===== config.mk =====
export PLATFORM = asap7
export DESIGN_NAME = mem_port_arbiter
export DESIGN_NICKNAME = d
export VERILOG_FILES = /design/src/rtl/mem_port_arbiter.sv
export SDC_FILE = /design/constraint.sdc
export NUM_CORES = 1
export LEC_CHECK = 0
export CORE_MARGIN = 1
export CORE_UTILIZATION = 29
export CORNER = WC
export DETAILED_ROUTE_END_ITERATION = 8
export DONT_BUFFER_PORTS = 1
export PLACE_DENSITY = 0.46
export SYNTH_ARGS = -nofsm -noshare
export SYNTH_HDL_FRONTEND = slang
export SYNTH_SLANG_ARGS = --single-unit
export TNS_END_PERCENT = 30

===== constraint.sdc =====
# times in ps, capacitances in fF
create_clock -name clk -period 740 [get_ports clk]
set_clock_uncertainty 5 [all_clocks]
set_input_delay 111 -clock clk [delete_from_list [all_inputs] [get_ports clk]]
set_output_delay 111 -clock clk [all_outputs]
set_load 3 [all_outputs]

===== src/rtl/mem_port_arbiter.sv =====
// Round-robin arbiter granting one of four requesters exclusive use of a
// shared memory port, with per-transaction completion and timeout pulses.
module mem_port_arbiter #(
  parameter int unsigned TIMEOUT = 16
) (
  input  logic       clk,
  input  logic       rst,
  input  logic [3:0] req_read,
  input  logic [3:0] req_write,
  input  logic       mem_resp,
  output logic [1:0] sel,
  output logic       mem_read,
  output logic       mem_write,
  output logic       busy,
  output logic [3:0] resp,
  output logic [3:0] err
);

  localparam int unsigned N_REQ = 4;
  localparam int unsigned IDX_W = 2;
  localparam int unsigned CNT_W = 8;
  localparam logic [CNT_W-1:0] CNT_LAST = CNT_W'(TIMEOUT - 1);

  typedef enum logic {IDLE, BUSY} state_e;
  typedef enum logic {OP_READ, OP_WRITE} op_e;

  state_e           state_q, state_d;
  op_e              op_q, op_d;
  logic [IDX_W-1:0] owner_q, owner_d;
  logic [IDX_W-1:0] ptr_q, ptr_d;
  logic [CNT_W-1:0] cnt_q, cnt_d;

  logic [N_REQ-1:0] pending;
  logic             found;
  logic [IDX_W-1:0] grant_idx;
  logic [IDX_W-1:0] idx;
  logic             in_busy;
  logic             timeout_hit;

  // Rotating priority search starting at ptr.
  always_comb begin
    pending   = req_read | req_write;
    found     = 1'b0;
    grant_idx = '0;
    idx       = '0;
    for (int k = 0; k < N_REQ; k++) begin
      idx = ptr_q + IDX_W'(k);
      if (!found && pending[idx]) begin
        found     = 1'b1;
        grant_idx = idx;
      end
    end
  end

  assign in_busy     = (state_q == BUSY);
  // A response in the final cycle beats the timeout.
  assign timeout_hit = in_busy && (cnt_q == CNT_LAST) && !mem_resp;

  // Next-state logic: grant from IDLE, complete or time out from BUSY.
  always_comb begin
    state_d = state_q;
    op_d    = op_q;
    owner_d = owner_q;
    ptr_d   = ptr_q;
    cnt_d   = cnt_q;
    case (state_q)
      IDLE: begin
        if (found) begin
          owner_d = grant_idx;
          op_d    = req_write[grant_idx] ? OP_WRITE : OP_READ;
          cnt_d   = '0;
          state_d = BUSY;
        end
      end
      BUSY: begin
        if (mem_resp || timeout_hit) begin
          state_d = IDLE;
          ptr_d   = owner_q + IDX_W'(1);
        end else begin
          cnt_d = cnt_q + CNT_W'(1);
        end
      end
      default: state_d = IDLE;
    endcase
  end

  // State and transaction context registers.
  always_ff @(posedge clk or posedge rst) begin
    if (rst) begin
      state_q <= IDLE;
      op_q    <= OP_READ;
      owner_q <= '0;
      ptr_q   <= '0;
      cnt_q   <= '0;
    end else begin
      state_q <= state_d;
      op_q    <= op_d;
      owner_q <= owner_d;
      ptr_q   <= ptr_d;
      cnt_q   <= cnt_d;
    end
  end

  assign sel       = owner_q;
  assign busy      = in_busy;
  assign mem_read  = in_busy && (op_q == OP_READ);
  assign mem_write = in_busy && (op_q == OP_WRITE);
  assign resp      = (in_busy && mem_resp) ? (N_REQ'(1) << owner_q) : '0;
  assign err       = timeout_hit ? (N_REQ'(1) << owner_q) : '0;

endmodule

==> results of run 1 <==
==> layer usage <==
metal	up-vias	track usage, %
M7	-	0
M3	44	7.97
M6	0	0
M4	17	1.94
M2	575	9.65
M5	0	1.73
M1	406	-
==> power breakdown <==
group / switching [mW] / total (mW) / internal, mW
Combinational: 0.0129 / 0.0250 / 0.0120
Sequential: 0.00557 / 0.0236 / 0.0180
Clock: 0.00561 / 0.0124 / 0.00678
==> registers in the layout, indices dropped and copies added (netlist names) <==
register,flops
sel,2
op_q,1
cnt_q,8
ptr_q,2
busy,1
==> cell usage in the layout (no fill, tap or decap), types with 3 or more instances in the layout <==
cell          n
AO21x1       10
NOR2x1       10
AND2x2        4
AND3x1       10
BUFx2         3
OR2x2         5
TIEHIx1      14
NAND2x1       5
INVx1        15
OA211x2       3
DFFASRHQNx1  14
AOI21x1       3
OR3x1         6
OA21x2        6
==> final cells by class <==
cell class,instances,area [sq um]
Clock buffer,4,0.394
Fill cell,254,33.6
Inverter,16,0.714
Multi-Input combinational cell,83,8.69
Sequential cell,14,5.31
Tap cell,52,1.52
Tie cell,14,0.612
==> per-stage QoR <==
stage                     hold slack, ps  power [mW]  setup slack (ps)  instance area (sq um)
after global placement              82.1      0.0489               251                   16.8
final                               55.2      0.0610               236                   17.2
after detailed placement            82.3      0.0492               241                   16.8
after CTS                           56.4      0.0616               234                   17.2
after floorplan                     78.2      0.0478               303                   15.9
after global routing                57.3      0.0636               216                   17.2
==> worst max path at each step <==
stage                      from       end  slack [ps]  cells past startpoint
floorplan           req_read[0]  cnt_q[7]         303                      7
global placement    req_read[0]      op_q         251                      6
detailed placement  req_read[0]      op_q         241                      6
CTS                    cnt_q[6]    err[3]         234                      4
global route           cnt_q[6]    err[3]         216                      4
finish                 cnt_q[6]    err[1]         236                      4
==> cell families after synthesis <==
| group | after synthesis | synth area share, % |
|---|---|---|
| and+or+nand+nor | 52 | 33.2 |
| other | 1 | 0.286 |
| DFF | 14 | 34.7 |
| xor gates and xnor gates | 4 | 4.38 |
| AOI/OAI and AO/OA | 27 | 19.1 |
| buffers and inverters | 21 | 8.29 |
==> summary.md, run 1 <==
| Metric | Value |
|---|---|
| Resize count post-CTS | `0` |
| Critical Path AT | `388 ps` |
| Setup crit end kind | `output port` |
| Worst r2r dst | `cnt_q[7]` |
| H-tree depth | `1` |
| IO Port Bufs | `0` |
| Most common cell in the netlist | `INVx1` |
| Minimum clock period | `504 ps` |
| M2 WL | `121 um` |
| GP Congestion | `0.490` |
| Synth cell types | `31` |
| Iteration-0 DRC Markers | `36` |
| Util after Layout | `33.9%` |
| Routed wl M3 | `135 um` |
| Die Area | `85.8 sq um` |
| Reg2Reg Setup Slack | `291 ps` |
| Reg2Reg Depth | `6` |
| Max Clock Freq | `1.99 GHz` |
| Post-DP HPWL | `241 um` |
| DR DRC count | `0` |
| Overflow after GRT | `0` |
| IO Pins | `24` |
| CP Launch Type | `register` |
| Reg-to-reg startpoint | `busy` |
| Non-Filler Instances | `183` |
| Ys async rst share | `100%` |
| Vias in the first global route | `1003` |
| CP Class | `register to output port` |
| Starting Density | `30.1%` |
| Antenna viol nets, final | `0` |
| First-pass GRT wire length | `482 um` |
| CTS buffer count | `3` |
| Crit path max fanout | `5` |
| Routed wire length | `300 um` |
| Post-synthesis cell count | `119` |
| Mapped Area | `15.3 sq um` |
| Vias | `1042` |
| Synth top area share | `34.7%` |
| Die Wd | `9.27 um` |
| Final nets | `143` |
| TritonRoute pass-1 iters | `2` |
| Max-Slew Margin vs Limit | `40.8%` |
| Slowest stage cell on the critical path | `DFFASRHQNx1` |
| Clock Latency Late Sink | `63 ps` |
| Synth top area cells | `DFFASRHQNx1, AND3x1, AO21x1, NOR2x1, INVx1` |
| Crit share post-route | `68.1%` |
| WL M4 | `22 um` |
| WP data required | `624 ps` |
| Die H | `9.27 um` |
| Total GRT Usage | `4.33%` |
| RSZ-0062 raised after global routing | `false` |
| Maxcap violations | `0` |
| CTS Buffer Depth | `2` |
| Post-CTS Hold Fix Bufs | `0` |
| CTS Sinks | `14` |
| Wirelength per Cell | `1.64 um` |
| Main synth FF type | `DFFASRHQNx1` |
| Slew @ Worst Pin | `189 ps` |
| Yosys warning total | `1` |
| Setup TNS | `0 ps` |
| Core Area | `50.8 sq um` |
| Mean post-synth cell area | `0.129 sq um` |
| Worst VDD drop | `630 uV` |
| P_leak | `160 nW` |
| Slowest stage delay, CP | `109 ps` |
| Outcome | `completed` |
| Final hold vios | `0` |
| Antenna cells | `0` |
| Fraction of layout cells with a size suffix above 1 | `25.2%` |
| Worst path cell trace | `INVx1, OR5x1, NOR2x1, AND3x1` |
| Commonest cells post-synth | `INVx1, DFFASRHQNx1, AND3x1, AO21x1, NOR2x1` |
| Setup bufs post-CTS | `0` |
| Pwr dens | `3540 nW/um^2` |
| Hold WC Path Type | `input pin to async pin` |
| Highest Signal Layer | `M5` |
| CTS root buf | `BUFx2` |
| Placed cells | `179` |
| Synthesized flop and latch total | `14` |
| Buf/Inv on CP | `1` |
| Pin count of the biggest net entering global routing | `15` |
| Top Family by Delay on Critical Path | `simple AND/OR/NAND/NOR gates` |
| CTS tree | `done` |
| Layout overhead on the synthesized area | `12.6%` |
| Fin. max-slew vios | `0` |
| Final setup fails | `0` |
| Vias per inst | `5.69` |
| Clock slew at reported path FFs | `41 ps` |
| Post-synth top area cell | `DFFASRHQNx1` |
| Row cnt | `26` |
| Fraction of the yosys area taken by sequential cells | `34.7%` |
(Power assumes the default switching activity.)
==> run 2: changes to the inputs <==
--- a/config.mk
+++ b/config.mk
@@ -5,12 +5,13 @@
 export SDC_FILE = /design/constraint.sdc
 export NUM_CORES = 1
 export LEC_CHECK = 0
+export ABC_AREA = 1
 export CORE_MARGIN = 1
 export CORE_UTILIZATION = 29
 export CORNER = WC
 export DETAILED_ROUTE_END_ITERATION = 8
 export DONT_BUFFER_PORTS = 1
-export PLACE_DENSITY = 0.46
+export PLACE_DENSITY = 0.47
 export SYNTH_ARGS = -nofsm -noshare
 export SYNTH_HDL_FRONTEND = slang
 export SYNTH_SLANG_ARGS = --single-unit
==> constraint.sdc (replaced) <==
# times in ps, capacitances in fF
create_clock -name clk -period 400 [get_ports clk]
set_clock_uncertainty 5 [all_clocks]
set_input_delay 60 -clock clk [delete_from_list [all_inputs] [get_ports clk]]
set_output_delay 60 -clock clk [all_outputs]
set_load 3 [all_outputs]
==> summary.md, run 2 <==
| Metric | Value |
|---|---|
| Worst path cell trace | `NOR2x2, NAND2x2, NOR2x2, AND4x2, BUFx3, AND3x4` |
| Total GRT Usage | `4.77%` |
| Worst VDD drop | `2340 uV` |
| Die Area | `102 sq um` |
| Commonest cells after routing, fill and taps aside | `BUFx2, OAI21x1, DFFASRHQNx1, TIEHIx1, INVx1` |
| IO Port Bufs | `0` |
| Post-synth top area cell | `DFFASRHQNx1` |
| Synth cell types | `26` |
| Commonest cells post-synth | `OAI21x1, INVx1, DFFASRHQNx1` |
| GP Congestion | `0.532` |
| CTS root buf | `BUFx2` |
| Ys async rst share | `100%` |
| CP most frequent cell | `NOR2x2` |
| Setup crit end kind | `output port` |
| Row cnt | `29` |
| CTS Sinks | `14` |
| Pwr dens | `10100 nW/um^2` |
| Synth top area share | `27.8%` |
| Wirelength per Cell | `1.43 um` |
| Slowest stage delay, CP | `113 ps` |
| Outcome | `finished, violations left` |
| Crit path max fanout | `4` |
| Largest Register | `cnt_q` |
| Routed wire length | `372 um` |
| Post-DP HPWL | `312 um` |
| Vias | `1391` |
| Final WS setup | `-47.2 ps` |
| CTS Buffer Depth | `2` |
| Clock slew at reported path FFs | `40 ps` |
| Synth top area cells | `DFFASRHQNx1, OAI21x1, NAND2x2, NOR2x2, AOI21x1` |
| Starting Density | `30.3%` |
| Util after Layout | `41.6%` |
| Hold WS | `5.67 ps` |
| Yosys warning total | `1` |
| Commonest non-fill, non-tap cell in the layout | `BUFx2` |
| Antenna viol nets, final | `0` |
| Fraction of layout cells with a size suffix above 1 | `47.5%` |
| Largest register FFs | `8` |
| Synthesized flop and latch total | `14` |
| TritonRoute pass-1 iters | `3` |
| Overflow after GRT | `0` |
| Die Wd | `10.1 um` |
| Post-synthesis cell count | `144` |
| Final setup fails | `18` |
| P_leak | `291 nW` |
| Max Clock Freq | `2.24 GHz` |
| Critical Path AT | `382 ps` |
| Hold WC Path Type | `input pin to async pin` |
| Antenna cells | `0` |
| DR DRC count | `0` |
| Final nets | `215` |
| CP Launch Type | `register` |
| First-pass GRT wire length | `619 um` |
| Most common cell in the netlist | `OAI21x1` |
| Fraction of the yosys area taken by sequential cells | `27.8%` |
| Slew @ Worst Pin | `191 ps` |
| Max-Slew Margin vs Limit | `40.3%` |
| CP Class | `register to output port` |
| Mean post-synth cell area | `0.133 sq um` |
| Iteration-0 DRC Markers | `32` |
| Minimum clock period | `447 ps` |
| Mapped Area | `19.1 sq um` |
| Maxcap violations | `0` |
| WP data required | `335 ps` |
| Violated checks | `setup timing` |
| H-tree depth | `1` |
| Crit share post-route | `112%` |
| Clock Latency Late Sink | `63 ps` |
| Main synth FF type | `DFFASRHQNx1` |
| Die H | `10.1 um` |
| Fin. max-slew vios | `0` |
| IO Pins | `24` |
| CTS tree | `done` |
| Core Area | `63.0 sq um` |
| Vias per inst | `5.35` |
| Final hold vios | `0` |
| Pin count of the biggest net entering global routing | `15` |
| Post-CTS Hold Fix Bufs | `0` |
| Slowest stage cell on the critical path | `DFFASRHQNx1` |
| RSZ-0062 raised after global routing | `true` |
| CTS buffer count | `3` |
| Vias in the first global route | `1342` |
| Layout overhead on the synthesized area | `37.3%` |
[run 2: cell types whose count changed in the layout (fill, tap and decap cells not counted), moves of 6 or more]
cell     before  now
BUFx2         3   34
OAI21x1       2   20
NAND2x2       1   11
NOR2x2        0   10
BUFx3         0    9
AND3x1       10    2
AND3x4        0    8
AOI21x1       3   10
BUFx6f        0    7
OA21x2        6    0
[run 2: final cells by class]
type                    instances  area (sq um)
tie cells                      14         0.612
multi-input cells             105          13.2
clock buffers                   3         0.219
well taps                      58          1.69
fillers                       330          36.8
repair buffers                 47          4.07
inverters                      19          1.09
flip-flops and latches         14          5.31
[run 2: kinds of logic after synthesis]
group / share of synthesized area [%]
buf+inv: 8.86
flops: 27.8
other cells: 0.229
simple gates: 35.2
xor+xnor: 6.72
compound gates: 21.2
[run 2: worst max-delay path, delay by kind of cell (launching register included)]
family	cells	cell delay, ps
AND/OR/NAND/NOR	5	168
flip-flops	1	113
buffers and inverters	1	37
[run 2: repair_timing]
action                                 4_1_cts  5_1_grt
pin swaps                                   15        5
setup endpoints to repair                   20       22
gates resized for setup                     20       17
setup buffers                                2        4
endpoints found under the hold margin        0        0
gates cloned                                 0        0
[run 2: power by group]
group	total, mW	leakage [nW]	internal [mW]	switching (mW)
Clock	0.0165	2.83	0.00605	0.0104
Sequential	0.0500	30.4	0.0400	0.00999
Combinational	0.198	258	0.0849	0.113
[run 2: layer usage]
layer  vias to the layer above  GRT usage [%]  wire length, um  share of wire [%]
M4                          15          0.730               20                5.4
M5                           0           2.20               20                5.4
M6                           0              0                0                  0
M3                          47           9.71              190                 51
M1                         568              -                -                  -
M7                           -              0                0                  0
M2                         761           10.5              141                 38
[run 2: path summary, 6_finish.rpt]
check	cells past startpoint	slack [ps]	endpoint	from
worst max-delay path	6	-47	err[3]	cnt_q[1]
worst min-delay path	1	6	cnt_q[0]	rst
worst max register to register	10	-43	cnt_q[1]	cnt_q[1]
worst min register to register	2	105	cnt_q[2]	cnt_q[2]
max in group asynchronous	1	341	cnt_q[6]	rst
min in group clk	3	15	op_q	req_write[2]
[run 2: metrics by stage]
| stage | setup TNS (ps) | instance area, sq um | power (mW) | instances | setup slack [ps] |
|---|---|---|---|---|---|
| 5_1_grt | -823 | 26.2 | 0.277 | 260 | -58.1 |
| 2_1_floorplan | -466 | 19.8 | 0.201 | 157 | -82.6 |
| 3_3_place_gp | -342 | 24.1 | 0.234 | 251 | -40.9 |
| 4_1_cts | -683 | 25.2 | 0.259 | 256 | -49.8 |
| 6_report | -599 | 26.2 | 0.265 | 260 | -47.2 |
| 3_5_place_dp | -438 | 24.1 | 0.237 | 251 | -49.8 |
==> run 3: changes to the inputs <==
--- a/config.mk
+++ b/config.mk
@@ -11,7 +11,7 @@
 export CORNER = WC
 export DETAILED_ROUTE_END_ITERATION = 8
 export DONT_BUFFER_PORTS = 1
-export PLACE_DENSITY = 0.47
+export PLACE_DENSITY = 0.46
 export SYNTH_ARGS = -nofsm -noshare
 export SYNTH_HDL_FRONTEND = slang
 export SYNTH_SLANG_ARGS = --single-unit
==> constraint.sdc (replaced) <==
# times in ps, capacitances in fF
create_clock -name clk -period 443 [get_ports clk]
set_clock_uncertainty 5 [all_clocks]
set_input_delay 66.45 -clock clk [delete_from_list [all_inputs] [get_ports clk]]
set_output_delay 66.45 -clock clk [all_outputs]
set_load 3 [all_outputs]
==> summary.md, run 3 (synthesis results as in run 2) <==
| Metric | Value |
|---|---|
| Minimum clock period | `455 ps` |
| CP Class | `register to register` |
| Maxcap violations | `0` |
| GP Congestion | `0.532` |
| Reg-to-reg startpoint | `cnt_q[1]` |
| Die Area | `102 sq um` |
| Core Area | `63.0 sq um` |
| Final nets | `205` |
| Outcome | `finished, violations left` |
| Area occupied by registers | `5.31 sq um` |
| Fraction of layout cells with a size suffix above 1 | `42.0%` |
| Final hold vios | `0` |
| Hold WC Path Type | `input pin to async pin` |
| DR DRC count | `0` |
| Violated checks | `setup timing` |
| TritonRoute pass-1 iters | `3` |
| WP data required | `480 ps` |
| Pwr dens | `9670 nW/um^2` |
| Commonest cells after routing, fill and taps aside | `BUFx2, OAI21x1, INVx1, DFFASRHQNx1, TIEHIx1` |
| Final setup fails | `9` |
| Final WS setup | `-12.2 ps` |
| CTS buffer count | `3` |
| IO Pins | `24` |
| Placed instance area | `23.6 sq um` |
| Die Wd | `10.1 um` |
| Slew @ Worst Pin | `199 ps` |
| Wirelength per Cell | `1.41 um` |
| CP Launch Type | `register` |
| P_leak | `266 nW` |
| Layout overhead on the synthesized area | `30.9%` |
| Row cnt | `29` |
| Internal Pwr Total | `0.124 mW` |
| Filler cell count | `342` |
| Crit share post-route | `103%` |
| Largest register FFs | `8` |
| Overflow after GRT | `0` |
| Post-DP HPWL | `302 um` |
| CTS root buf | `BUFx2` |
| Antenna cells | `0` |
| Reg2Reg Depth | `10` |
| Setup crit end kind | `register` |
| Worst r2r dst | `cnt_q[1]` |
| Max Clock Freq | `2.20 GHz` |
| Vias | `1336` |
| Critical Path Source | `cnt_q[1]` |
| Area of the multi-input gates | `12.7 sq um` |
| H-tree depth | `1` |
| Sw Pwr | `0.117 mW` |
| Max-Slew Margin vs Limit | `37.7%` |
| Total GRT Usage | `4.70%` |
| Worst VDD drop | `1770 uV` |
| Total power | `0.241 mW` |
| Clock Latency Late Sink | `63 ps` |
| Clock slew at reported path FFs | `42 ps` |
| CTS Buffer Depth | `2` |
| Fin. max-slew vios | `0` |
| First-pass GRT wire length | `607 um` |
| Vias in the first global route | `1302` |
| Routed wire length | `354 um` |
| CTS Sinks | `14` |
| Reg2Reg Setup Slack | `-12 ps` |
| Clock power frac | `8.8%` |
| Pin count of the biggest net entering global routing | `15` |
| Starting Density | `30.3%` |
| Net Sw Frac | `48.6%` |
| Largest Register | `cnt_q` |
| Antenna viol nets, final | `0` |
| Post-route cell area | `25.0 sq um` |
| Commonest non-fill, non-tap cell in the layout | `BUFx2` |
| Register share of total power | `18.6%` |
| Critical Path AT | `492 ps` |
| CTS tree | `done` |
| Hold WS | `13.7 ps` |
| Crit path max fanout | `7` |
| Vias per inst | `5.32` |
| Die H | `10.1 um` |
| IO Port Bufs | `0` |
| Iteration-0 DRC Markers | `5` |
| Gate power share | `72.5%` |
| RSZ-0062 raised after global routing | `true` |
run 3: cell count changes in the layout (fill, tap and decap cells not counted), moves of 4 or more:
cell    previous run  this run
BUFx2             34        26
AND3x1             2         6
AND3x4             8         4
BUFx6f             7         3
run 3: layout make-up:
class                           count  share of cell area [%]
Sequential cell                    14                    21.2
Multi-Input combinational cell    105                    50.8
Tap cell                           58                    6.77
Timing Repair Buffer               37                    13.0
Tie cell                           14                    2.45
Clock buffer                        4                    1.58
Inverter                           19                    4.14
run 3: worst max path at each step:
stage | end | slack [ps] | cells after the start
finish | cnt_q[1] | -12 | 10
global route | cnt_q[1] | -27 | 10
CTS | cnt_q[1] | -13 | 10
global placement | cnt_q[1] | -2 | 11
detailed placement | cnt_q[1] | -5 | 11
floorplan | cnt_q[1] | -40 | 9
run 3: routing by layer:
| metal | up-vias | routed length (um) | track usage [%] | part of all wire [%] |
|---|---|---|---|---|
| M6 | 0 | 0 | 0 | 0 |
| M3 | 51 | 159 | 8.43 | 45 |
| M5 | 0 | 10 | 0.930 | 2.8 |
| M1 | 550 | - | - | - |
| M7 | - | 0 | 0 | 0 |
| M2 | 724 | 154 | 11.1 | 44 |
| M4 | 11 | 30 | 2.55 | 8.5 |
run 3: power groups by stage:
stage	Clock, mW	Sequential (mW)	Combinational (mW)
final	0.0213	0.0450	0.175
after global routing	0.0229	0.0458	0.185
after CTS	0.0218	0.0451	0.175
after detailed placement	0	0.0451	0.173
after global placement	0	0.0453	0.172
after floorplan	0	0.0433	0.138
run 3: per-stage QoR:
stage,instances,TNS [ps],worst slack (ps),util (%)
3_5_place_dp,244,-6.77,-5.35,37.4
4_1_cts,251,-80.3,-13.5,39.4
5_1_grt,251,-281,-27.2,39.6
2_1_floorplan,157,-67.1,-39.6,-
6_report,251,-53.1,-12.2,39.6
3_3_place_gp,244,-2.17,-2.17,37.4
run 3: timing repair:
action,in CTS,in global routing
setup endpoints to repair,9,15
pin swaps,2,4
hold buffers,0,0
resized for setup,13,5
cloned,0,0
setup buffers,3,0
run 3: worst max-delay path: stages (launching register included):
cell and delay (ps):
DFFASRHQNx1 115, NOR2x2 28, NAND2x2 21, NOR2x2 18
AND4x2 57, BUFx3 32, NOR2x2 17, NAND2x2 46
NOR2x2 28, XOR2x2 48, NOR2x2 14
